**src/rtl/param_ring_buffer.sv**
```systemverilog
// Single-clock parameterised ring buffer with occupancy flags, sticky
// overflow/underflow errors, and a selectable registered or FWFT read port.
module param_ring_buffer #(
  parameter int DATA_WIDTH = 32,
  parameter int DEPTH      = 128,
  parameter int AFULL_TH   = DEPTH - 2,
  parameter int AEMPTY_TH  = 2,
  parameter int FWFT       = 0
) (
  input  logic                       clk,
  input  logic                       rst_n,
  input  logic                       wen,
  input  logic                       ren,
  input  logic [DATA_WIDTH-1:0]      din,
  input  logic                       clr_err,
  output logic [DATA_WIDTH-1:0]      dout,
  output logic                       dout_valid,
  output logic                       full_flag,
  output logic                       empty_flag,
  output logic                       almost_full,
  output logic                       almost_empty,
  output logic [$clog2(DEPTH):0]     count,
  output logic                       overflow,
  output logic                       underflow
);

  localparam int AW = $clog2(DEPTH);
  localparam int CW = AW + 1;
  localparam logic [CW-1:0] DEPTH_C  = CW'(DEPTH);
  localparam logic [CW-1:0] AFULL_C  = CW'(AFULL_TH);
  localparam logic [CW-1:0] AEMPTY_C = CW'(AEMPTY_TH);

  logic [DATA_WIDTH-1:0] mem [DEPTH];
  logic [AW-1:0]         wptr;
  logic [AW-1:0]         rptr;
  logic                  wr_ok;
  logic                  rd_ok;

  // Handshake: a write is taken when wen && !full_flag, a read when
  // ren && !empty_flag; a rejected request changes nothing but its sticky
  // error flag, and the two directions are independent within a cycle.
  assign wr_ok = wen && !full_flag;
  assign rd_ok = ren && !empty_flag;

  assign full_flag    = (count == DEPTH_C);
  assign empty_flag   = (count == '0);
  assign almost_full  = (count >= AFULL_C);
  assign almost_empty = (count <= AEMPTY_C);

  always_ff @(posedge clk) begin
    if (rst_n && wr_ok) begin
      mem[wptr] <= din;
    end
  end

  always_ff @(posedge clk) begin
    if (!rst_n) begin
      wptr      <= '0;
      rptr      <= '0;
      count     <= '0;
      overflow  <= 1'b0;
      underflow <= 1'b0;
    end else begin
      if (wr_ok) wptr <= wptr + AW'(1);
      if (rd_ok) rptr <= rptr + AW'(1);
      case ({wr_ok, rd_ok})
        2'b10:   count <= count + CW'(1);
        2'b01:   count <= count - CW'(1);
        default: count <= count;
      endcase
      // A fresh error in the clearing cycle takes priority over the clear.
      if (wen && full_flag)  overflow <= 1'b1;
      else if (clr_err)      overflow <= 1'b0;
      if (ren && empty_flag) underflow <= 1'b1;
      else if (clr_err)      underflow <= 1'b0;
    end
  end

  generate
    if (FWFT != 0) begin : g_fwft
      // Head word is presented combinationally; forced to zero while empty.
      assign dout       = empty_flag ? '0 : mem[rptr];
      assign dout_valid = !empty_flag;
    end else begin : g_reg
      logic [DATA_WIDTH-1:0] dout_r;
      logic                  dout_valid_r;

      always_ff @(posedge clk) begin
        if (!rst_n) begin
          dout_r       <= '0;
          dout_valid_r <= 1'b0;
        end else begin
          dout_valid_r <= rd_ok;
          if (rd_ok) dout_r <= mem[rptr];
        end
      end

      assign dout       = dout_r;
      assign dout_valid = dout_valid_r;
    end
  endgenerate

endmodule
```
**config.mk**
```make
export PLATFORM = asap7
export DESIGN_NAME = param_ring_buffer
export DESIGN_NICKNAME = d
export VERILOG_FILES = /design/src/rtl/param_ring_buffer.sv
export SDC_FILE = /design/constraint.sdc
export NUM_CORES = 2
export LEC_CHECK = 0
export ABC_AREA = 1
export BUFFER_PORTS_ARGS = -buffer_cell BUFx2_ASAP7_75t_R
export CORE_AREA = 1 1 112.6 68.2
export CORNER = BC
export DETAILED_ROUTE_END_ITERATION = 16
export DIE_AREA = 0 0 113.6 69.2
export PLACE_DENSITY_LB_ADDON = 0.12
export SKIP_CTS_REPAIR_TIMING = 1
export SKIP_LAST_GASP = 1
export SYNTH_ARGS = -nofsm -noshare
export SYNTH_HDL_FRONTEND = slang
export SYNTH_SLANG_ARGS = --single-unit
```
**constraint.sdc**
```tcl
# times in ps, capacitances in fF
create_clock -name clk -period 321 [get_ports clk]
set_clock_uncertainty 15 [all_clocks]
set_input_delay 80.25 -clock clk [delete_from_list [all_inputs] [get_ports clk]]
set_output_delay 80.25 -clock clk [all_outputs]
set_load 5 [all_outputs]
```
==> flow_summary_export.csv <==
group,metric,value,unit
clocking,numClockSinks,4153,
global_routing,first_global_vias,165000,
synthesis,syn_avg_cell_area,0.129,um2
critical_path,path_max_fanout,8,
critical_path,cp_top_family,"buffers and inverters",
detailed_routing,antenna_left,0,
cells_and_area,n_fill_cell,36100,
floorplanning,die_w,114,um
global_routing,grt_max_degree,61,
cells_and_area,stdcell_count,23400,
floorplanning,pin_count,84,
critical_path,worstPathCellList,"BUFx3, BUFx6f, BUFx12f, BUFx12f, BUFx12f, BUFx6f, BUFx12f, AO21x1, AO21x1, NAND2x1, AOI21x1, NAND2x2, AOI21x1, OAI21x1, AOI21x1, AOI21x1",
synthesis,synth_flop_cell,"DFFHQNx1",
critical_path,slowest_delay,54,ps
placement,gp_congestion,0.606,
synthesis,synth-async-reset-ratio,0,%
global_routing,grt_first_pass_wirelength,125000,um
synthesis,synth.distinct_cells,35,
synthesis,netlist_instances,21900,
timing,final.min_clock_period,370,ps
critical_path,slowest_stage,"DFFHQNx3",
detailed_routing,wl,95000,um
pwr,p_per_area,16300,mW/mm2
pwr,cellLeakagePower,2280,nW
synthesis,ys_warn_count,1,
job,drv_cap,0,
detailed_routing,drt_iter0_drc,3785,
critical_path,end_kind,"flop",
clocking,cts_buffers,201,
clocking,root_buffer,"BUFx24",
clocking,clk_pin_slew,17,ps
synthesis,synth-seq-area-share,42.8,%
clocking,cts_tree,"built",
global_routing,grt_overflow_total,0,
timing,max_freq,2700,MHz
floorplanning,start_util,37.9,%
floorplanning,coreArea,0.00747,mm2
synthesis,synth-seq-cells,4153,
timing,relSlewSlack,27.2,%
placement,placed_cells,22600,
global_routing,grt.total_usage,13.5,%
floorplanning,num_rows,248,
timing,finalCritPeriodShare,115,%
clocking,clock_latency,134,ps
detailed_routing,drc,0,
critical_path,path_class,"reg -> reg",
clocking,htree_levels,4,
detailed_routing,dr.pass1.iters,6,
cells_and_area,layout_commonest_cell,"AO21x1",
detailed_routing,num_vias,210000,
cells_and_area,insertedDiodeCount,0,
floorplanning,dieArea,0.00786,mm2
detailed_routing,wl_per_cell,4.07,um
cells_and_area,drive_gt1_share,27.7,%
clocking,clockBufferDepth,4,
hold_path,hp-class,"in -> reg",
cells_and_area,nNetsFinal,22200,
placement,port_buffers,83,
timing,tns,-7620,ps
run_status,violations,"negative setup slack",
timing,worstMarginPinSlew,233,ps
synthesis,syn_area,0.00283,mm2
timing,finalWorstSetupSlack,-49.5,ps
critical_path,cp_data_arrival_time,470,ps
synthesis,syn-num-nets,22000,
run_status,outcome,"finished with violations",
pwr,ir_drop,8.09,mV
timing,report.final.slew_viol_count,0,
timing,setup_violations,1163,
cells_and_area,area.growth.synth_to_final,8.44,%
detailed_routing,via_per_inst,8.97,
critical_path,cp.required,421,ps
critical_path,cp-start-kind,"flop",
timing,hold_violations,0,
timing,rsz0062_at_grt,"yes",
placement,dp_hpwl,66100,um
cells_and_area,final_cell_mix,"AO21x1 (5,313), DFFHQNx1 (4,147), OA21x2 (2,544)",
critical_path,cp.buffers_inverters,7,
floorplanning,die_y,69.2,um
flip-flops by register name, summed over array words and instances (netlist names):
signal and count:
underflow 1, overflow 1, count 8, dout_valid 1, rptr 7, wptr 7, mem 4096, dout 32
tightest hold or removal path, delay by kind of cell:
family	cells	cell delay, ps
AOI/OAI and AO/OA	1	19
buffers and inverters	3	57
Yosys cell counts (all sizes together), types with 3 or more instances:
master / number / area, um2
NOR2: 2437 / 216
NAND3: 4 / 0.642
NAND2: 2543 / 227
OAI21: 253 / 29.5
XOR2: 9 / 1.44
AO21: 5563 / 490
OA21: 2544 / 260
AND2: 496 / 43.4
OA22: 15 / 2.19
AOI21: 854 / 99.6
INV: 506 / 22.4
DFFHQN: 4153 / 1210
OR2: 43 / 3.76
AND3: 28 / 3.03
OR5: 3 / 0.350
OAI22: 303 / 44.2
BUF: 2162 / 177
through the flow:
step	worst slack [ps]	hold WS [ps]	instance area [um2]	utilization, %	power [W]
finish	-49.5	10.4	3070	41.1	0.0499
detailed placement	-41.2	28.6	2900	38.8	0.0323
CTS	-93.1	-87.0	3010	40.3	0.0492
global route	-56.6	-0.638	3070	41.1	0.0509
floorplan	37.9	28.0	2830	-	0.0297
global placement	-37.9	28.6	2900	38.8	0.0323
final timing paths:
kind,startpoint,endpoint,slack (ps),cells past startpoint
setup / recovery,rptr[0],dout[15],-49,16
hold / removal,din[4],mem[40][4],10,4
setup reg to reg,rptr[0],dout[15],-49,16
hold reg to reg,mem[1][20],mem[1][20],29,2
report_power, final:
part           internal [W]  leakage, nW  switching, W  total (W)
clock                0.0103          115       0.00728     0.0176
combinational       0.00539         1620       0.00654     0.0119
sequential           0.0200          544      0.000342     0.0204
total                0.0357         2280        0.0142     0.0499
area by class of cell:
class | instances | area (um2) | area share [%]
timing repair buffer | 2233 | 266 | 8.67
clock buffer | 333 | 111 | 3.61
clock inverter | 27 | 3.65 | 0.119
multi-input combinational | 15100 | 1430 | 46.5
inverter | 506 | 22.8 | 0.743
tap | 996 | 29.0 | 0.946
timing repair inverter | 1 | 0.117 | 0.00380
sequential | 4153 | 1210 | 39.4
logic make-up after synthesis:
family	count (synthesis)	share of synthesized area [%]
AOI/OAI and AO/OA	9535	32.7
xor gates and xnor gates	9	0.0510
adders and majority gates	1	0.00721
buffers and inverters	2668	7.04
DFF	4153	42.8
and+or+nand+nor	5556	17.5
layer usage:
metal  up-vias  track usage, %  routed length, um
M2      123000            36.9              43200
M5          10            1.00               1100
M7           -               0                  5
M6           2          0.0350                 28
M3       12300            23.1              38800
M4         700            5.44              11900
M1       73700               -                  -
No activity file was read; power rests on OpenSTA's default activity.
